[src/rtl/traj_point_sched.sv]
// traj_point_sched: buffers tracker points in a small FIFO and releases at
// most one point per frame to the trajectory overlay, only at the start of
// vertical blanking. The displayed point is retired (driven to the 3FF/3FF
// off-screen sentinel) after HOLD_FRAMES frames without a new point.
//
// Build option: define TRAJ_DECIMATE_EN to drop incoming points that lie
// closer than MIN_DIST (Manhattan distance) to the last stored point.
//
// State table
//   state | meaning
//   IDLE  | waiting for the blank edge of the current frame
//   ISSUE | one cycle: head point is on the outputs with the load strobe
//   AGE   | one cycle: frame counter stepped, retire strobe if it expired
//   SHOW  | release done for this frame, waiting for active video
module traj_point_sched #(
   parameter int DEPTH       = 4,
   parameter int HOLD_FRAMES = 30,
   parameter int FRAME_H     = 480,
   parameter int MIN_DIST    = 2
) (
   input  logic                     i_clk,
   input  logic                     i_rst,
   input  logic [9:0]               i_ptH,
   input  logic [9:0]               i_ptV,
   input  logic                     i_ptValid,
   output logic                     o_ptReady,
   input  logic [9:0]               i_v,
   input  logic                     i_rendering,
   output logic [9:0]               o_pointH,
   output logic [9:0]               o_pointV,
   output logic                     o_pointVAL,
   output logic                     o_overflow,
   output logic [$clog2(DEPTH):0]   o_level
);

   localparam int AW = $clog2(DEPTH);
   localparam int LW = AW + 1;
   localparam int CW = $clog2(HOLD_FRAMES + 1);
   localparam logic [9:0] SENTINEL = 10'h3FF;

   // Reject parameter sets the pointer arithmetic cannot support.
   if (DEPTH < 2 || DEPTH > 16 || (DEPTH & (DEPTH - 1)) != 0 || MIN_DIST < 0 || MIN_DIST > 2047) begin : g_bad_param
      $error("traj_point_sched: unsupported DEPTH or MIN_DIST");
   end

   typedef enum logic [1:0] {
      S_IDLE  = 2'd0,
      S_ISSUE = 2'd1,
      S_AGE   = 2'd2,
      S_SHOW  = 2'd3
   } state_t;

   state_t          state_q;
   logic [9:0]      mem_h_q [DEPTH];
   logic [9:0]      mem_v_q [DEPTH];
   logic [AW-1:0]   wr_ptr_q, rd_ptr_q;
   logic [LW-1:0]   level_q, level_d;
   logic            ready_q, ready_d;
   logic            ovf_q, ovf_d;
   logic            blank_q;
   logic [CW-1:0]   cnt_q, cnt_inc;
   logic [9:0]      point_h_q, point_v_q;
   logic            val_q;

   logic            full, empty, blank_now, blank_edge;
   logic            pop, hs, push;

   assign full       = (level_q == LW'(DEPTH));
   assign empty      = (level_q == '0);
   assign blank_now  = (i_v >= 10'(FRAME_H));
   assign blank_edge = blank_now & ~blank_q;

   // The release cycle frees the head slot, so a point offered in that same
   // cycle is taken even if the FIFO was full and ready was low.
   assign pop = (state_q == S_IDLE) & blank_edge & ~empty;
   assign hs  = i_ptValid & (ready_q | pop);

`ifdef TRAJ_DECIMATE_EN
   logic [9:0]  ref_h_q, ref_v_q;
   logic [10:0] diff_h, diff_v;
   logic [11:0] dist;
   logic        too_close;

   // Manhattan distance to the last stored point, 11-bit unsigned diffs.
   always_comb begin
      diff_h    = (i_ptH >= ref_h_q) ? ({1'b0, i_ptH} - {1'b0, ref_h_q}) : ({1'b0, ref_h_q} - {1'b0, i_ptH});
      diff_v    = (i_ptV >= ref_v_q) ? ({1'b0, i_ptV} - {1'b0, ref_v_q}) : ({1'b0, ref_v_q} - {1'b0, i_ptV});
      dist      = {1'b0, diff_h} + {1'b0, diff_v};
      too_close = (dist < 12'(MIN_DIST));
   end

   assign push = hs & ~too_close;

   // Reference point tracks the last point actually written to the FIFO.
   always_ff @(posedge i_clk) begin
      if (i_rst) begin
         ref_h_q <= SENTINEL;
         ref_v_q <= SENTINEL;
      end else if (push) begin
         ref_h_q <= i_ptH;
         ref_v_q <= i_ptV;
      end
   end
`else
   assign push = hs;
`endif

   // Next occupancy; ready is registered from it so it reflects the new level.
   always_comb begin
      level_d = level_q + LW'(push) - LW'(pop);
      ready_d = (level_d != LW'(DEPTH));
      ovf_d   = ovf_q | (i_ptValid & full & ~pop);
   end

   // FIFO storage, pointers, occupancy, overflow flag and blank detector.
   always_ff @(posedge i_clk) begin
      if (i_rst) begin
         for (int i = 0; i < DEPTH; i++) begin
            mem_h_q[i] <= '0;
            mem_v_q[i] <= '0;
         end
         wr_ptr_q <= '0;
         rd_ptr_q <= '0;
         level_q  <= '0;
         ready_q  <= 1'b0;
         ovf_q    <= 1'b0;
         blank_q  <= 1'b0;
      end else begin
         if (push) begin
            mem_h_q[wr_ptr_q] <= i_ptH;
            mem_v_q[wr_ptr_q] <= i_ptV;
            wr_ptr_q          <= wr_ptr_q + 1'b1;
         end
         if (pop) begin
            rd_ptr_q <= rd_ptr_q + 1'b1;
         end
         level_q <= level_d;
         ready_q <= ready_d;
         ovf_q   <= ovf_d;
         blank_q <= blank_now;
      end
   end

   assign cnt_inc = (cnt_q == CW'(HOLD_FRAMES)) ? cnt_q : cnt_q + 1'b1;

   // Release sequencer. Outputs are loaded on the edge that enters ISSUE or
   // AGE, so the strobe and the new coordinates are visible during that state.
   always_ff @(posedge i_clk) begin
      if (i_rst) begin
         state_q   <= S_IDLE;
         cnt_q     <= '0;
         point_h_q <= SENTINEL;
         point_v_q <= SENTINEL;
         val_q     <= 1'b0;
      end else begin
         val_q <= 1'b0;
         case (state_q)
            S_IDLE: begin
               if (blank_edge) begin
                  if (!empty) begin
                     state_q   <= S_ISSUE;
                     point_h_q <= mem_h_q[rd_ptr_q];
                     point_v_q <= mem_v_q[rd_ptr_q];
                     val_q     <= 1'b1;
                     cnt_q     <= '0;
                  end else begin
                     state_q <= S_AGE;
                     cnt_q   <= cnt_inc;
                     if (cnt_inc == CW'(HOLD_FRAMES) &&
                         !(point_h_q == SENTINEL && point_v_q == SENTINEL)) begin
                        point_h_q <= SENTINEL;
                        point_v_q <= SENTINEL;
                        val_q     <= 1'b1;
                     end
                  end
               end
            end
            S_ISSUE: state_q <= S_SHOW;
            S_AGE:   state_q <= S_SHOW;
            S_SHOW: begin
               if (i_rendering) state_q <= S_IDLE;
            end
            default: state_q <= S_IDLE;
         endcase
      end
   end

   assign o_ptReady  = ready_q;
   assign o_pointH   = point_h_q;
   assign o_pointV   = point_v_q;
   assign o_pointVAL = val_q;
   assign o_overflow = ovf_q;
   assign o_level    = level_q;

endmodule
[config.mk]
export PLATFORM = asap7
export DESIGN_NAME = traj_point_sched
export DESIGN_NICKNAME = d
export VERILOG_FILES = /design/src/rtl/traj_point_sched.sv
export SDC_FILE = /design/constraint.sdc
export NUM_CORES = 1
export LEC_CHECK = 0
export BUFFER_PORTS_ARGS = -buffer_cell BUFx2_ASAP7_75t_R
export CORE_MARGIN = 1.2
export CORE_UTILIZATION = 55
export CORNER = WC
export CTS_BUF_LIST = BUFx8_ASAP7_75t_R
export CTS_CLUSTER_SIZE = 40
export DETAILED_ROUTE_END_ITERATION = 10
export PLACE_DENSITY = 0.81
export SLEW_MARGIN = 20
export SYNTH_ARGS = -nofsm -noshare
export SYNTH_HDL_FRONTEND = slang
export SYNTH_SLANG_ARGS = --single-unit
[constraint.sdc]
# times in ps, capacitances in fF
create_clock -name i_clk -period 600 [get_ports i_clk]
set_input_delay 90 -clock i_clk [delete_from_list [all_inputs] [get_ports i_clk]]
set_output_delay 90 -clock i_clk [all_outputs]
set_load 2 [all_outputs]
[asap7_excerpts/config.mk]
# Some lines of asap7/config.mk
# The design's config.mk overrides what is set with ?=.
export DONT_USE_CELLS          = *x1p*_ASAP7* *xp*_ASAP7*
export DONT_USE_CELLS          += SDF* ICG*
export IO_PLACER_H             ?= M4
export IO_PLACER_V             ?= M5
export MIN_ROUTING_LAYER       ?= M2
export MIN_CLK_ROUTING_LAYER   ?= M4
export MAX_ROUTING_LAYER       ?= M7
[asap7_excerpts/tech.lef]
# Some lines of asap7/lef/asap7_tech_1x_201209.lef
LAYER M1
  TYPE ROUTING ;
  DIRECTION VERTICAL ;
  PITCH 0.036 ;
  WIDTH 0.018 ;
END M1
LAYER M2
  TYPE ROUTING ;
  DIRECTION HORIZONTAL ;
  WIDTH 0.018 ;
  PITCH 0.045 0.036 ;
END M2
LAYER M3
  TYPE ROUTING ;
  DIRECTION VERTICAL ;
  PITCH 0.036 ;
  WIDTH 0.018 ;
END M3
LAYER M4
  TYPE ROUTING ;
  DIRECTION HORIZONTAL ;
  PITCH 0.048 ;
  WIDTH 0.024 ;
END M4
LAYER M5
  TYPE ROUTING ;
  DIRECTION VERTICAL ;
  PITCH 0.048 ;
  WIDTH 0.024 ;
END M5
LAYER M6
  TYPE ROUTING ;
  DIRECTION HORIZONTAL ;
  PITCH 0.064 ;
  WIDTH 0.032 ;
END M6
LAYER M7
  TYPE ROUTING ;
  DIRECTION VERTICAL ;
  PITCH 0.064 ;
  WIDTH 0.032 ;
  TYPE ROUTING ;
  DIRECTION VERTICAL ;
END M7
# Some lines of asap7/lef/asap7sc7p5t_28_R_1x_220121a.lef
SITE asap7sc7p5t
  CLASS CORE ;
  SIZE 0.054 BY 0.270 ;
END asap7sc7p5t
[asap7_excerpts/setRC.tcl]
# Some lines of asap7/setRC.tcl
# Resistance in kohm and capacitance in fF, per um of wire. Final timing uses extracted values instead.
set_layer_rc -layer M2 -resistance 4.62311E-02 -capacitance 1.84542E-01
set_layer_rc -layer M3 -resistance 3.63251E-02 -capacitance 1.53955E-01
set_layer_rc -layer M4 -resistance 2.03083E-02 -capacitance 1.89434E-01
set_layer_rc -layer M5 -resistance 1.93005E-02 -capacitance 1.71593E-01
set_layer_rc -layer M6 -resistance 1.18619E-02 -capacitance 1.76146E-01
set_layer_rc -layer M7 -resistance 1.25311E-02 -capacitance 1.47030E-01
set_wire_rc -signal -resistance 3.23151E-02 -capacitance 1.73323E-01
set_wire_rc -clock -resistance 5.13971E-02 -capacitance 1.44549E-01
[asap7_excerpts/cells.lib]
/* An excerpt, not the whole library; the values are those that the flow read. Cells: for some kinds
   of gate, the type with the most instances after synthesis (run 1). Some cells of the worst setup
   path after synthesis (run 1) are included. Delay tables are given for some arcs of that path.
   Further tables are examples, with their first few index points only. Units and nominal
   conditions, the same in each file, are given once. Everything else is left out. */
/* asap7/lib/NLDM/asap7sc7p5t_AO_RVT_SS_nldm_211120.lib.gz */
library (asap7sc7p5t_AO_RVT_SS_nldm_211120) {
  delay_model : table_lookup;
  capacitive_load_unit (1,ff);
  leakage_power_unit : "1pW";
  time_unit : "1ps";
  voltage_unit : "1V";
  nom_temperature : 100;
  nom_voltage : 0.63;
  operating_conditions (PVT_0P63V_100C) {
    process : 1;
    temperature : 100;
    voltage : 0.63;
  }
  lu_table_template (delay_template_7x7_x1) {
    variable_1 : input_net_transition;
    variable_2 : total_output_net_capacitance;
  }
  cell (AOI21x1_ASAP7_75t_R) {
    area : 0.11664;
    pin (Y) {
      direction : output;
      function : "(!A1 * !B) + (!A2 * !B)";
      max_capacitance : 23.04;
      timing () {
        related_pin : "A2";
        timing_sense : negative_unate;
        timing_type : combinational;
        cell_rise (delay_template_7x7_x1) {
          index_1 ("5, 10, 20, 40, 80, 160, 320");
          index_2 ("0.36, 0.72, 1.44, 2.88, 5.76, 11.52, 23.04");
          values ( \
            "12.5109, 14.838, 19.4455, 28.5967, 46.8341, 83.2848, 156.095", \
            "13.9075, 16.2542, 20.8773, 30.0598, 48.3105, 84.7338, 157.555", \
            "16.424, 18.8221, 23.4439, 32.6812, 50.951, 87.3792, 160.26", \
            "19.9613, 22.8421, 28.1972, 37.7186, 55.9967, 92.5412, 165.263", \
            "24.6821, 28.2825, 34.9589, 46.445, 66.3129, 102.806, 175.137", \
            "30.551, 35.4307, 43.721, 58.2718, 82.5245, 122.307, 196.061", \
            "38.846, 44.9548, 55.9164, 74.4732, 104.993, 154.73, 236.706" \
          );
        }
      }
    }
    pin (A1) {
      direction : input;
      capacitance : 1.02945;
    }
    pin (A2) {
      direction : input;
      capacitance : 0.885352;
    }
    pin (B) {
      direction : input;
      capacitance : 1.06635;
    }
  }
}
/* asap7/lib/NLDM/asap7sc7p5t_INVBUF_RVT_SS_nldm_220122.lib.gz */
library (asap7sc7p5t_INVBUF_RVT_SS_nldm_211120) {
  lu_table_template (delay_template_7x7_x1) {
    variable_1 : input_net_transition;
    variable_2 : total_output_net_capacitance;
  }
  cell (BUFx6f_ASAP7_75t_R) {
    area : 0.1458;
    pin (Y) {
      direction : output;
      function : "A";
      max_capacitance : 184.32;
      timing () {
        related_pin : "A";
        timing_sense : positive_unate;
        timing_type : combinational;
        cell_fall (delay_template_7x7_x1) {
          index_1 ("5, 10, 20, 40, 80, 160, 320");
          index_2 ("2.88, 5.76, 11.52, 23.04, 46.08, 92.16, 184.32");
          values ( \
            "23.4347, 26.8166, 32.4494, 42.4492, 61.4884, 99.0754, 174.014", \
            "25.3251, 28.6431, 34.2268, 44.2316, 63.2571, 100.827, 175.808", \
            "28.8082, 32.1925, 37.8381, 47.8333, 66.8814, 104.484, 179.415", \
            "35.6888, 39.0962, 44.7122, 54.6717, 73.7153, 111.175, 186.126", \
            "45.8207, 49.4843, 55.4354, 65.6246, 84.6795, 122.125, 197.015", \
            "59.1864, 63.2342, 69.599, 80.1976, 99.4632, 136.81, 211.456", \
            "76.2117, 80.7925, 87.8708, 99.0524, 118.571, 156.154, 230.7" \
          );
        }
      }
    }
    pin (A) {
      direction : input;
      capacitance : 1.11924;
    }
  }
  cell (INVx1_ASAP7_75t_R) {
    area : 0.04374;
    leakage_power () {
      value : 707.158;
    }
    pin (Y) {
      direction : output;
      function : "!A";
      max_capacitance : 46.08;
    }
    pin (A) {
      direction : input;
      capacitance : 0.578766;
    }
  }
}
/* asap7/lib/NLDM/asap7sc7p5t_OA_RVT_SS_nldm_211120.lib.gz */
library (asap7sc7p5t_OA_RVT_SS_nldm_211120) {
  cell (OA21x2_ASAP7_75t_R) {
    area : 0.10206;
    leakage_power () {
      value : 2495.68;
    }
    pin (Y) {
      direction : output;
      function : "(A1 * B) + (A2 * B)";
      max_capacitance : 92.16;
    }
    pin (A1) {
      direction : input;
      capacitance : 0.513005;
    }
    pin (A2) {
      direction : input;
      capacitance : 0.542924;
    }
    pin (B) {
      direction : input;
      capacitance : 0.531608;
    }
  }
}
/* asap7/lib/NLDM/asap7sc7p5t_SEQ_RVT_SS_nldm_220123.lib */
library (asap7sc7p5t_SEQ_RVT_SS_nldm_220123) {
  lu_table_template (delay_template_7x7) {
    variable_1 : input_net_transition;
    variable_2 : total_output_net_capacitance;
  }
  power_lut_template (passive_power_template_7x1) {
    variable_1 : input_transition_time;
  }
  cell (DFFHQNx1_ASAP7_75t_R) {
    area : 0.2916;
    leakage_power () {
      value : 3148.24;
    }
    pin (QN) {
      direction : output;
      function : "IQN";
      max_capacitance : 46.08;
      timing () {
        related_pin : "CLK";
        timing_sense : non_unate;
        timing_type : rising_edge;
        cell_rise (delay_template_7x7) {
          index_1 ("5, 10, 20, 40, 80, 160, 320");
          index_2 ("0.72, 1.44, 2.88, 5.76, 11.52, 23.04, 46.08");
          values ( \
            "68.8935, 76.5347, 89.0468, 110.158, 148.157, 222.098, 369.315", \
            "70.7005, 78.3365, 90.8545, 111.962, 149.964, 223.905, 371.122", \
            "74.3807, 82.0118, 94.5251, 115.641, 153.635, 227.579, 374.803", \
            "81.1795, 88.81, 101.323, 122.435, 160.434, 234.392, 381.591", \
            "91.51, 99.1698, 111.686, 132.8, 170.79, 244.732, 391.961", \
            "106.218, 113.873, 126.389, 147.51, 185.513, 259.439, 406.666", \
            "126.752, 134.408, 146.944, 168.06, 206.058, 280.033, 427.459" \
          );
        }
      }
    }
    pin (CLK) {
      direction : input;
      capacitance : 0.446638;
      internal_power () {
        when : "(!D * !QN)";
        fall_power (passive_power_template_7x1) {
          index_1 ("5, 10, 20");
          values ( \
            "0.451302, 0.449199, 0.445102" \
          );
        }
      }
    }
    pin (D) {
      direction : input;
      capacitance : 0.524726;
    }
    ff (IQN,IQNN) {
      clocked_on : "CLK";
      next_state : "!D";
    }
  }
}
# After elaboration in Yosys (flattened, before gate mapping)
# Memory sizes are Yosys's and may differ from the RTL's. A register that Yosys moved wholly into a read port is not among the register bits.
# Cells that the tools add are included.
[classes] add_sub_neg=5 magnitude_cmp=1 eq_ne=12 muxes=26 n_bitwise=13 reduce_logical=12
[ops] cell="2-to-1 mux 10 bit" n=5
[ops] cell="equality test 10 bit (second input constant)" n=2
[ops] cell="OR reduction 10 bit" n=2
[ops] cell="2-to-1 mux 2 bit" n=9
[ops] cell="equality test 5 bit (second input constant)" n=2
[ops] cell="greater-or-equal comparator 10 x 9 -> 1 bit (second input constant)" n=1
[ops] cell="2-to-1 mux 5 bit" n=2
[ops] cell="2-to-1 mux 1 bit" n=9
[ops] cell="bitwise AND 1 bit" n=6
[ops] cell="case mux 2 bit (3 select lines)" n=1
[ops] cell="adder 5 x 1 -> 5 bit (second input constant)" n=1
[ops] cell="NOT 1 bit" n=5
[ops] cell="adder 2 x 1 -> 2 bit (second input constant)" n=2
[ops] cell="equality test 2 bit (second input constant)" n=2
[ops] cell="inequality test 2 bit (second input constant)" n=2
[ops] cell="AND reduction 2 bit" n=2
[ops] cell="adder 3 x 1 -> 3 bit" n=1
[ops] cell="equality test 3 bit (second input constant)" n=1
[ops] cell="logical NOT 3 bit" n=1
[ops] cell="inequality test 3 bit (second input constant)" n=1
[ops] cell="AND reduction 3 bit" n=1
[ops] cell="OR reduction 3 bit" n=1
[ops] cell="subtractor 3 x 1 -> 3 bit" n=1
[ops] cell="equality test 2 x 1 -> 1 bit (second input constant)" n=1
[ops] cell="other kinds (6)" n=8
[totals] reg_bits=38 ram_bits=80 input_bits=34 output_inout_bits=26 elab_cells=82 mem_count=2
[mem_list] memory="mem_h_q" depth=4 width=10 rd=1 rd_ports_with_merged_regs=1 wr=4 line="54" rtl="logic [9:0] mem_h_q [DEPTH];"
[mem_list] memory="mem_v_q" depth=4 width=10 rd=1 rd_ports_with_merged_regs=1 wr=4 line="55" rtl="logic [9:0] mem_v_q [DEPTH];"

# Longest topological paths before layout
# Gate-level depths: netlist (run 1).
[logic_depth] word_depth=11 mapped_depth=10 ltp_nobuf=9

# Worst setup path before layout (run 1)
# OpenSTA, ideal clock, no wires.
[synth_timing] path_kind="register -> register" startpoint="register level_q[1], in the netlist o_level[1]" endpoint="register ready_q, in the netlist o_ptReady" setup_time_ps=10.0 arrival_time_ps=540.2 t_required_ps=590.0 path_slack_ps=49.8 stages_incl_launch_ff=11 n_path_buf=1 period_less_slack_ps=550.2 path_cell_list="DFFHQNx1 -> NAND3x1 -> OA211x2 -> BUFx6f -> OR3x1 -> AOI21x1 -> FAx1 -> XNOR2x2 -> XNOR2x2 -> OR2x2 -> OA31x2"
[synth_via] elab_chain_cells=8
[synth_lines] element="from (decl)" line="57" rtl="logic [LW-1:0] level_q, level_d;"
[synth_lines] element="from (signal assigned)" line="137" rtl="level_q <= level_d;"
[synth_lines] element="logical NOT 3 bit" line="69" rtl="assign empty = (level_q == '0);"
[synth_lines] element="NOT 1 bit" line="75" rtl="assign pop = (state_q == S_IDLE) & blank_edge & ~empty;"
[synth_lines] element="bitwise AND 1 bit" line="75"
[synth_lines] element="OR 1 bit" line="76" rtl="assign hs = i_ptValid & (ready_q | pop);"
[synth_lines] element="bitwise AND 1 bit" line="76"
[synth_lines] element="adder 3 x 1 -> 3 bit" line="110" rtl="level_d = level_q + LW'(push) - LW'(pop);"
[synth_lines] element="subtractor 3 x 1 -> 3 bit (*)" line="110"
[synth_lines] element="inequality test 3 bit (*)" line="111" rtl="ready_d = (level_d != LW'(DEPTH));"
[synth_lines] element="to (signal assigned)" line="138" rtl="ready_q <= ready_d;"
[synth_lines] element="to (decl)" line="58" rtl="logic ready_q, ready_d;"
# Every way passes the cells marked *; elsewhere a longest branch is shown, timed or not.
# A chain may end at the register's enable or synchronous reset.

# Worst setup path in the final report (run 1)
[layout_timing] startpoint="register level_q[0], in the netlist o_level[0]" endpoint="register ready_q, in the netlist o_ptReady"
# The elaborated chain is that of the path after synthesis.

# The excerpt's cells in the synthesized netlist (run 1)
[synth_cell_usage] cell_type="DFFHQNx1" n=120 area_um2=34.992
[synth_cell_usage] cell_type="INVx1" n=75 area_um2=3.280
[synth_cell_usage] cell_type="OA21x2" n=69 area_um2=7.042
[synth_cell_usage] cell_type="AOI21x1" n=8 area_um2=0.933
[synth_cell_usage] cell_type="BUFx6f" n=1 area_um2=0.146
[synth_cell_usage] cell_type="other types (27)" n=350 area_um2=37.762
[synth_cell_usage] cell_type="total" n=623 area_um2=84.156

# Cell delays on the worst setup path before layout (run 1)
# OpenSTA, ideal clock, no wires.
[synth_launch] path_kind="register -> register" launch_clk_at_ps=0.0
[synth_path_arcs] cell_type="DFFHQNx1" pins="CLK to QN" edges="rise to rise" input_slew_ps=0.0 fanout=5 output_load_fF=4.84 cell_delay_ps=101.6 out_arrival_ps=101.6
[synth_path_arcs] cell_type="NAND3x1" pins="B to Y" edges="rise to fall" input_slew_ps=85.0 fanout=4 output_load_fF=2.35 cell_delay_ps=35.6 out_arrival_ps=137.2
[synth_path_arcs] cell_type="OA211x2" pins="B to Y" edges="fall to fall" input_slew_ps=40.1 fanout=3 output_load_fF=2.47 cell_delay_ps=69.1 out_arrival_ps=206.3
[synth_path_arcs] cell_type="BUFx6f" pins="A to Y" edges="fall to fall" input_slew_ps=29.8 fanout=10 output_load_fF=8.56 cell_delay_ps=38.3 out_arrival_ps=244.6
[synth_path_arcs] cell_type="OR3x1" pins="C to Y" edges="fall to fall" input_slew_ps=21.8 fanout=3 output_load_fF=2.27 cell_delay_ps=57.3 out_arrival_ps=302.0
[synth_path_arcs] cell_type="AOI21x1" pins="A2 to Y" edges="fall to rise" input_slew_ps=34.1 fanout=1 output_load_fF=1.39 cell_delay_ps=26.4 out_arrival_ps=328.4
[synth_path_arcs] cell_type="FAx1" pins="CI to CON" edges="rise to fall" input_slew_ps=41.8 fanout=1 output_load_fF=0.77 cell_delay_ps=32.6 out_arrival_ps=361.1
[synth_path_arcs] cell_type="XNOR2x2" pins="B to Y" edges="fall to rise" input_slew_ps=45.7 fanout=1 output_load_fF=0.86 cell_delay_ps=51.4 out_arrival_ps=412.5
[synth_path_arcs] cell_type="XNOR2x2" pins="B to Y" edges="rise to fall" input_slew_ps=17.7 fanout=2 output_load_fF=1.44 cell_delay_ps=55.2 out_arrival_ps=467.7
[synth_path_arcs] cell_type="OR2x2" pins="B to Y" edges="fall to fall" input_slew_ps=19.1 fanout=1 output_load_fF=1.00 cell_delay_ps=36.9 out_arrival_ps=504.6
[synth_path_arcs] cell_type="OA31x2" pins="A3 to Y" edges="fall to fall" input_slew_ps=15.5 fanout=1 output_load_fF=0.52 cell_delay_ps=35.6 out_arrival_ps=540.2
[synth_path_end] arrival_time_ps=540.2 t_required_ps=590.0 path_slack_ps=49.8

==> impl_metrics.json, run 1 <==
{
  "postLayoutSetupSlackWorst_ps": 63.4,
  "htree_levels": 4,
  "pin_count": 60,
  "vias": 5572,
  "fp.dieH_um": 14.8,
  "ctsLongestPathBuffers": 2,
  "drive_above_1_share_pct": 39.0,
  "core_sq_um": 150,
  "post-route-util_pct": 61.5,
  "drc_errors": 0,
  "first_iter_violations": 164,
  "yosysTopAreaCell": "DFFHQNx1",
  "finalMaxSlewViolations": 0,
  "clk_latency_ps": 89,
  "cp_common_cell": "XNOR2x2",
  "cap_viol_max_count": 0,
  "switching_share_pct": 30.1,
  "fin_area_sq_um": 92.1,
  "numCtsBuffers": 17,
  "hold_buffers": 0,
  "arrival_ps": 608,
  "fp.dieW_um": 14.8,
  "status": "finished clean",
  "powerDensity_nw_per_um2": 6420,
  "leakage_nw": 1230,
  "grt_setup_unrepaired": "no",
  "rows": 45,
  "final_hold_viol_count": 0,
  "die-area_sq_um": 218,
  "routedWlPerCell_um": 2.04,
  "postSynthCellCount": 623,
  "synth-seq-cells": 120,
  "ant_nets": 0,
  "start_kind": "flop",
  "ys_seq_area_share_pct": 41.6,
  "post_dp_cell_area_sq_um": 88.0,
  "clock-sinks": 120,
  "finalCriticalPeriod_ps": 537,
  "nets": 697,
  "critPathRequiredTime_ps": 671,
  "postCtsSetupBuffers": 0,
  "crit_slowest_cell": "DFFHQNx1",
  "antenna_cells": 0,
  "rrSetupSlack_ps": 63,
  "clkSlewWorstSetupHoldPaths_ps": 22,
  "avgSynthCellArea_sq_um": 0.135,
  "fin_skew_ps": 6.87,
  "endpoint_kind": "flop",
  "crit_chain": "NAND3x1 -> OA211x2 -> OR3x1 -> AOI21x1 -> FAx1 -> XNOR2x2 -> XNOR2x2 -> OR2x2 -> OA31x2",
  "ys.flop_type": "DFFHQNx1",
  "cts_tree": "done",
  "cts-root-buf": "BUFx8",
  "synth.net_count": 658,
  "max_freq_mhz": 1860,
  "synth_common_cells": "DFFHQNx1, INVx1, OA21x2, NAND2x1, OAI21x1",
  "vias_per_cell": 7.28,
  "p_sw_mw": 0.178,
  "sequentialPowerShare_pct": 43.4,
  "totalWireLength_um": 1560,
  "cts_resized": 0,
  "synth_cell_types": 32,
  "slew_headroom_pct": 27.3,
  "gp_congestion": 0.562,
  "fin_tns_setup_ps": 0,
  "grt_pass1_vias": 5246,
  "slowest_delay_ps": 101,
  "n_fill_cell": 769,
  "p_comb_share_pct": 30.1,
  "yosys.area.top_type_share_pct": 41.6,
  "synth_area_sq_um": 84.2,
  "synthTopCellsByArea": "DFFHQNx1, OA21x2, NAND2x1, OAI21x1, OA211x2",
  "port_buffers": 54,
  "finalSetupViolCount": 0,
  "max-vdd-ir-drop_uv": 1720,
  "p_int_mw": 0.412,
  "pwr-share-clk_pct": 26.5,
  "finalCritPeriodShare_pct": 89.4,
  "firstDrtPassIters": 4,
  "syn_to_final_growth_pct": 9.41,
  "async_flop_share_pct": 0,
  "synth.most_common_cell": "DFFHQNx1",
  "grt_max_degree": 41,
  "synth_warnings": 1,
  "initial_core_util_pct": 56.3,
  "hpwl_um": 1080,
  "hold_path_class": "in2reg",
  "tightest_slew_ps": 233,
  "grt_first_pass_wirelength_um": 2510,
  "overflow": 0,
  "crit_fanout": 4,
  "track_usage_pct": 9.08,
  "hold_slack_ps": 42.7,
  "dp_slack_ps": 55.7,
  "worstSetupPathType": "reg2reg"
}
-- power by group through the flow --
| stage | Combinational, mW | Sequential (mW) | Clock [mW] |
|---|---|---|---|
| final | 0.178 | 0.257 | 0.156 |
| after global routing | 0.187 | 0.258 | 0.164 |
| after CTS | 0.178 | 0.257 | 0.157 |
| after detailed placement | 0.177 | 0.263 | 0 |
| after global placement | 0.174 | 0.262 | 0 |
| after floorplan | 0.158 | 0.257 | 0 |
-- layout by cell type, fill, tap and decap left out, types with 2 or more instances in the layout --
master | netlist | layout
OR4x1 | 8 | 8
AND2x2 | 5 | 5
AND4x1 | 4 | 4
AOI21x1 | 8 | 8
BUFx6f | 1 | 3
NAND2x2 | 21 | 21
NOR2x1 | 9 | 9
NAND2x1 | 60 | 60
AO22x2 | 20 | 20
OR2x2 | 2 | 2
OA21x2 | 69 | 69
OAI22x1 | 20 | 20
AO21x1 | 18 | 18
OA211x2 | 43 | 43
BUFx5 | 0 | 2
DFFHQNx1 | 120 | 119
BUFx2 | 35 | 58
OR3x1 | 26 | 26
BUFx3 | 9 | 6
AND3x1 | 8 | 8
INVx1 | 75 | 83
BUFx8 | 0 | 20
OAI21x1 | 45 | 45
INVx2 | 1 | 5
XNOR2x2 | 5 | 5
-- stage by stage --
stage | power [mW] | instances
finish | 0.591 | 765
global placement | 0.436 | 733
CTS | 0.592 | 765
detailed placement | 0.440 | 733
global route | 0.610 | 765
floorplan | 0.415 | 623
-- path summary, 6_finish.rpt --
check / start / endpoint / depth (start not counted)
max: o_level[0] / o_ptReady / 9
min: i_ptV[1] / mem_v_q[1][1] / 2
max reg2reg: o_level[0] / o_ptReady / 9
min reg2reg: mem_v_q[3][3] / mem_v_q[3][3] / 1
-- cell type report --
class / instances / area (sq um) / share of cell area, %
flip-flops and latches: 120 / 35.0 / 38.0
inverters: 76 / 3.34 / 3.63
well taps: 90 / 2.62 / 2.85
multi-input cells: 378 / 41.6 / 45.2
clock inverters: 12 / 0.583 / 0.633
repair buffers: 69 / 5.42 / 5.89
clock buffers: 20 / 3.50 / 3.80
-- layer usage --
layer	vias up	track usage (%)	routed length, um
M1	2204	-	-
M6	0	0	0
M7	-	0	0
M3	293	18.3	773
M4	45	3.00	168
M2	3030	20.0	575
M5	0	2.92	39
-- critical path: cells and delay by family, from the launching register on --
kind	cells	cell delay, ps
AO/OA/AOI/OAI	3	127
XOR/XNOR	2	111
adder cells (fa/ha/maj)	1	39
flip-flops	1	101
AND/OR/NAND/NOR	3	140
-- logic make-up after synthesis --
logic type | after synthesis | share of synthesized area (%)
AOI/OAI and AO/OA | 225 | 31.0
xor gates and xnor gates | 6 | 1.16
and+or+nand+nor | 146 | 17.0
buffers and inverters | 125 | 9.01
DFF | 120 | 41.6
adders and majority gates | 1 | 0.243
-- registers in the layout (all words and copies together) (netlist names), named ones only --
name and flops:
blank_q 1, cnt_q 5, mem_h_q 40, mem_v_q 40, o_level 3, o_overflow 1, o_pointH 10, o_pointV 10
o_pointVAL 1, o_ptReady 1, rd_ptr_q 2, state_q 2, wr_ptr_q 2
No activity file was read; power rests on OpenSTA's default activity.
==> run 2, diff against run 1 <==
--- a/config.mk
+++ b/config.mk
@@ -13,6 +13,7 @@
 export CTS_CLUSTER_SIZE = 40
 export DETAILED_ROUTE_END_ITERATION = 10
 export PLACE_DENSITY = 0.81
+export REMOVE_ABC_BUFFERS = 1
 export SLEW_MARGIN = 20
 export SYNTH_ARGS = -nofsm -noshare
 export SYNTH_HDL_FRONTEND = slang
==> impl_metrics.json, run 2 (synthesis results as in run 1) <==
{
  "seqCellArea_sq_um": 35.0,
  "finalMaxSlewViolations": 0,
  "max_freq_mhz": 1820,
  "r2r_end": "o_ptReady",
  "post_dp_cell_area_sq_um": 87.8,
  "initial_core_util_pct": 56.3,
  "ant_nets": 0,
  "gp_congestion": 0.562,
  "fp.dieH_um": 14.8,
  "grt_first_pass_wirelength_um": 2490,
  "worstSetupPathType": "reg2reg",
  "grt_max_degree": 41,
  "pin_count": 60,
  "holdPathEnd": "mem_v_q[1][6]",
  "core_sq_um": 150,
  "totalWireLength_um": 1570,
  "final_hold_viol_count": 0,
  "finalCriticalPeriod_ps": 549,
  "finalCritPeriodShare_pct": 91.5,
  "clkSlewWorstSetupHoldPaths_ps": 22,
  "fp.dieW_um": 14.8,
  "r2r-start": "o_level[1]",
  "cts_resized": 0,
  "vias": 5681,
  "overflow": 0,
  "routedWlPerCell_um": 2.06,
  "critPathRequiredTime_ps": 679,
  "fin_skew_ps": 5.61,
  "postCtsSetupBuffers": 0,
  "finalSetupViolCount": 0,
  "clock-sinks": 120,
  "drc_errors": 0,
  "crit_fanout": 5,
  "syn_to_final_growth_pct": 9.30,
  "cts_tree": "done",
  "mostFrequentLayoutCells": "DFFHQNx1, INVx1, OA21x2",
  "htree_levels": 4,
  "multiInputGateArea_sq_um": 41.6,
  "cts-root-buf": "BUFx8",
  "min_from": "i_ptV[6]",
  "status": "finished clean",
  "hold_buffers": 0,
  "fin_area_sq_um": 92.0,
  "hold_depth": 2,
  "powerDensity_nw_per_um2": 6480,
  "endpoint_kind": "flop",
  "grt_setup_unrepaired": "no",
  "start_kind": "flop",
  "n_fill_cell": 740,
  "die-area_sq_um": 218,
  "hold_path_class": "in2reg",
  "vias_per_cell": 7.47,
  "leakage_nw": 1230,
  "numCtsBuffers": 17,
  "post-route-util_pct": 61.5,
  "arrival_ps": 628,
  "ctsLongestPathBuffers": 2,
  "layout_commonest_cell": "DFFHQNx1",
  "nets": 695,
  "firstDrtPassIters": 4,
  "drive_above_1_share_pct": 39.5,
  "reg.largest.list": "mem_h_q x40, mem_v_q x40",
  "max-vdd-ir-drop_uv": 2210,
  "rows": 45,
  "cap_viol_max_count": 0,
  "antenna_cells": 0,
  "rrSetupSlack_ps": 51,
  "first_iter_violations": 150,
  "grt_pass1_vias": 5252,
  "tightest_slew_ps": 212,
  "clk_latency_ps": 88,
  "slew_headroom_pct": 33.7,
  "hpwl_um": 1040,
  "port_buffers": 54,
  "r2r_cells": 9,
  "track_usage_pct": 9.06
}
==> run 2: cell count changes in the layout (fill, tap and decap cells not counted) <==
cell,before,now
INVx1,83,77
BUFx5,2,7
BUFx6f,3,0
BUFx2,58,56
BUFx3,6,4
INVx4,0,2
INVx3,0,1
INVx5,0,1
==> run 2: area by class of cell <==
class,instances,area share (%)
multi-input combinational,378,45.2
inverter,76,3.63
sequential,120,38.1
clock inverter,10,0.729
timing repair buffer,67,5.71
tap,90,2.85
clock buffer,20,3.80
==> run 2: worst max-delay path: stages, from the launching register on <==
cell	delay, ps
DFFHQNx1	112
NAND3x1	41
OA211x2	78
OR3x1	63
AOI21x1	28
FAx1	36
XNOR2x2	52
XNOR2x2	56
OR2x2	37
OA31x2	36
==> run 2: worst max-delay path by stage <==
| stage | start | to | slack, ps | depth (start not counted) |
|---|---|---|---|---|
| after floorplan | flop | o_pointH[4] | -64 | 3 |
| after global placement | i_v[8] | o_ptReady | 66 | 10 |
| after detailed placement | o_level[1] | o_ptReady | 52 | 9 |
| after CTS | o_level[1] | o_ptReady | 52 | 9 |
| after global routing | o_level[1] | o_ptReady | 41 | 9 |
| final | o_level[1] | o_ptReady | 51 | 9 |
==> run 2: power by group <==
part	internal, mW	switching, mW	leakage (nW)
Combinational	0.0876	0.0894	826
Sequential	0.233	0.0222	329
Clock	0.0921	0.0702	75.2
Total	0.413	0.182	1230
==> run 2: routing by layer <==
metal | GRT usage, % | vias up | wire (um)
M1 | - | 2198 | -
M2 | 19.9 | 3117 | 594
M3 | 18.6 | 318 | 776
M4 | 3.20 | 48 | 161
M5 | 2.30 | 0 | 38
M6 | 0 | 0 | 0
M7 | 0 | - | 0
==> run 2: metrics by stage <==
step / cells / total power [mW] / hold slack [ps] / TNS, ps / worst slack, ps
6_report: 761 / 0.596 / 43.1 / 0 / 51.0
5_1_grt: 761 / 0.613 / 38.1 / 0 / 41.1
4_1_cts: 761 / 0.596 / 40.7 / 0 / 52.1
3_5_place_dp: 731 / 0.439 / 77.0 / 0 / 51.9
3_3_place_gp: 731 / 0.436 / 76.3 / 0 / 65.8
2_1_floorplan: 574 / 0.415 / 74.7 / -1273 / -63.7
==> run 3, diff against run 2 <==
--- a/config.mk
+++ b/config.mk
@@ -5,6 +5,7 @@
 export SDC_FILE = /design/constraint.sdc
 export NUM_CORES = 1
 export LEC_CHECK = 0
+export ABC_AREA = 1
 export BUFFER_PORTS_ARGS = -buffer_cell BUFx2_ASAP7_75t_R
 export CORE_MARGIN = 1.2
 export CORE_UTILIZATION = 55
@@ -14,6 +15,7 @@
 export DETAILED_ROUTE_END_ITERATION = 10
 export PLACE_DENSITY = 0.81
 export REMOVE_ABC_BUFFERS = 1
+export SETUP_SLACK_MARGIN = 30.0
 export SLEW_MARGIN = 20
 export SYNTH_ARGS = -nofsm -noshare
 export SYNTH_HDL_FRONTEND = slang
==> constraint.sdc (replaced) <==
# times in ps, capacitances in fF
create_clock -name i_clk -period 580 [get_ports i_clk]
set_input_delay 87 -clock i_clk [delete_from_list [all_inputs] [get_ports i_clk]]
set_output_delay 87 -clock i_clk [all_outputs]
set_load 2 [all_outputs]
==> impl_metrics.json, run 3 <==
{
  "postCtsSetupBuffers": 0,
  "finalSetupViolCount": 0,
  "postSynthCellCount": 642,
  "hpwl_um": 1030,
  "antenna_cells": 0,
  "yosysTopAreaCell": "DFFHQNx1",
  "clk_latency_ps": 91,
  "routedWlPerCell_um": 1.96,
  "holdPathEnd": "mem_h_q[3][9]",
  "critPathRequiredTime_ps": 641,
  "initial_core_util_pct": 56.4,
  "yosys.area.top_type_share_pct": 41.5,
  "grt_pass1_vias": 5314,
  "tightest_slew_ps": 244,
  "gp_congestion": 0.535,
  "synth_cell_types": 30,
  "critPathBufInv": 2,
  "grt_max_degree": 61,
  "finalMaxSlewViolations": 0,
  "powerDensity_nw_per_um2": 7430,
  "grt_first_pass_wirelength_um": 2500,
  "crit_fanout": 4,
  "cts-root-buf": "BUFx8",
  "final_hold_viol_count": 0,
  "synth_area_sq_um": 84.4,
  "crit_slowest_cell": "DFFHQNx1",
  "vias_per_cell": 7.04,
  "fin_skew_ps": 8.36,
  "totalWireLength_um": 1550,
  "endpoint_kind": "flop",
  "synth_common_cells": "DFFHQNx1, INVx1, AOI21x1, NAND2x1, OR3x1",
  "fp.dieW_um": 14.8,
  "min_from": "i_ptH[9]",
  "postLayoutSetupSlackWorst_ps": 61.7,
  "crit_chain": "AND2x2 -> AOI21x1 -> INVx1 -> NOR2x1 -> NAND2x2 -> AOI21x1 -> FAx1 -> INVx1 -> NOR2x1 -> AOI21x1",
  "stdcell_count": 793,
  "drive_above_1_share_pct": 22.3,
  "numCtsBuffers": 17,
  "reg.largest.list": "mem_h_q x40, mem_v_q x40",
  "overflow": 0,
  "cts_resized": 0,
  "r2r_cells": 10,
  "dp_slack_ps": 53.1,
  "hold_buffers": 0,
  "mostFrequentLayoutCells": "DFFHQNx1, INVx1, AOI21x1",
  "synth.most_common_cell": "DFFHQNx1",
  "arrival_ps": 579,
  "port_buffers": 54,
  "status": "finished clean",
  "finalCriticalPeriod_ps": 518,
  "drc_errors": 0,
  "clkSlewWorstSetupHoldPaths_ps": 21,
  "firstDrtPassIters": 4,
  "slowest_delay_ps": 94,
  "max-vdd-ir-drop_uv": 2340,
  "finalPower_mw": 0.693,
  "cap_viol_max_count": 0,
  "cp-startpoint": "o_level[2]",
  "cp_common_cell": "AOI21x1",
  "post-route-util_pct": 62.4,
  "synth_warnings": 1,
  "syn_to_final_growth_pct": 10.5,
  "ys.flop_type": "DFFHQNx1",
  "track_usage_pct": 9.17,
  "ant_nets": 0,
  "avgSynthCellArea_sq_um": 0.131,
  "max_freq_mhz": 1930,
  "leakage_nw": 1160,
  "r2r_end": "o_ptReady",
  "layout_commonest_cell": "DFFHQNx1",
  "grt_setup_unrepaired": "no",
  "slew_headroom_pct": 23.7,
  "cts_tree": "done",
  "async_flop_share_pct": 0,
  "crit_family": "simple AND/OR/NAND/NOR gates",
  "rows": 45,
  "nets": 725,
  "finalCritPeriodShare_pct": 89.4,
  "core_sq_um": 150,
  "clock-sinks": 120,
  "dp_cells": 756,
  "die-area_sq_um": 219,
  "ctsLongestPathBuffers": 2,
  "synth-seq-cells": 120,
  "hold_path_class": "in2reg",
  "fp.dieH_um": 14.8,
  "rrSetupSlack_ps": 62,
  "hold_slack_ps": 35.3,
  "worstSetupPathType": "reg2reg",
  "ys_seq_area_share_pct": 41.5,
  "htree_levels": 4,
  "start_kind": "flop",
  "r2r-start": "o_level[2]",
  "first_iter_violations": 78,
  "synthTopCellsByArea": "DFFHQNx1, AOI21x1, NAND2x1, OAI22x1, OAI21x1",
  "pin_count": 60,
  "hold_depth": 3,
  "vias": 5583
}
-- run 3: changes by cell type after synthesis, sizes merged, moves of 8 or more --
cell / previous run / this run
OR3: 26 / 45
OAI22: 20 / 40
OAI21: 45 / 37
OA21: 69 / 7
NAND2: 81 / 70
INV: 76 / 91
AOI21: 8 / 70
AO21: 18 / 29
AO22: 20 / 0
NOR2: 9 / 36
OA211: 43 / 20
-- run 3: area by class of cell --
class	instances	area, sq um
fillers	739	56.3
multi-input cells	386	41.4
flip-flops and latches	120	35.0
repair buffers	74	5.79
inverters	91	4.01
clock buffers	22	3.85
well taps	90	2.62
clock inverters	10	0.612
-- run 3: kinds of logic after synthesis --
group	synth area share [%]
compound gates	28.9
simple gates	19.3
buf+inv	9.52
flops	41.5
xor+xnor	0.570
fa+ha+maj	0.242
-- run 3: layer usage --
layer	vias up	global-route usage [%]	wire (um)
M7	-	0	0
M6	0	0	0
M5	0	3.18	52
M4	60	2.92	154
M3	302	18.9	799
M2	2998	19.5	546
M1	2223	-	-
-- run 3: per-stage QoR --
step | setup TNS, ps | cell area, sq um
after CTS | 0 | 92.7
after floorplan | -8289 | 80.4
after global routing | 0 | 93.3
after global placement | 0 | 88.3
final | 0 | 93.3
after detailed placement | 0 | 88.3
-- run 3: tightest hold or removal path, stage by stage --
cell	delay [ps]
BUFx2	25
NAND2x1	19
AOI21x1	14
-- run 3: worst max path at each step --
stage | endpoint | slack (ps) | cells after the start
2_1_floorplan | o_pointH[0] | -249 | 6
3_3_place_gp | o_ptReady | 62 | 11
3_5_place_dp | o_ptReady | 53 | 11
4_1_cts | o_ptReady | 51 | 10
5_1_grt | o_ptReady | 37 | 10
6_report | o_ptReady | 62 | 10
-- run 3: power breakdown --
part / total, mW / leakage (nW) / switching, mW / internal [mW]
Sequential: 0.270 / 335 / 0.0240 / 0.245
Combinational: 0.247 / 749 / 0.144 / 0.103
Clock: 0.176 / 80.4 / 0.0724 / 0.104
Total: 0.693 / 1160 / 0.240 / 0.452
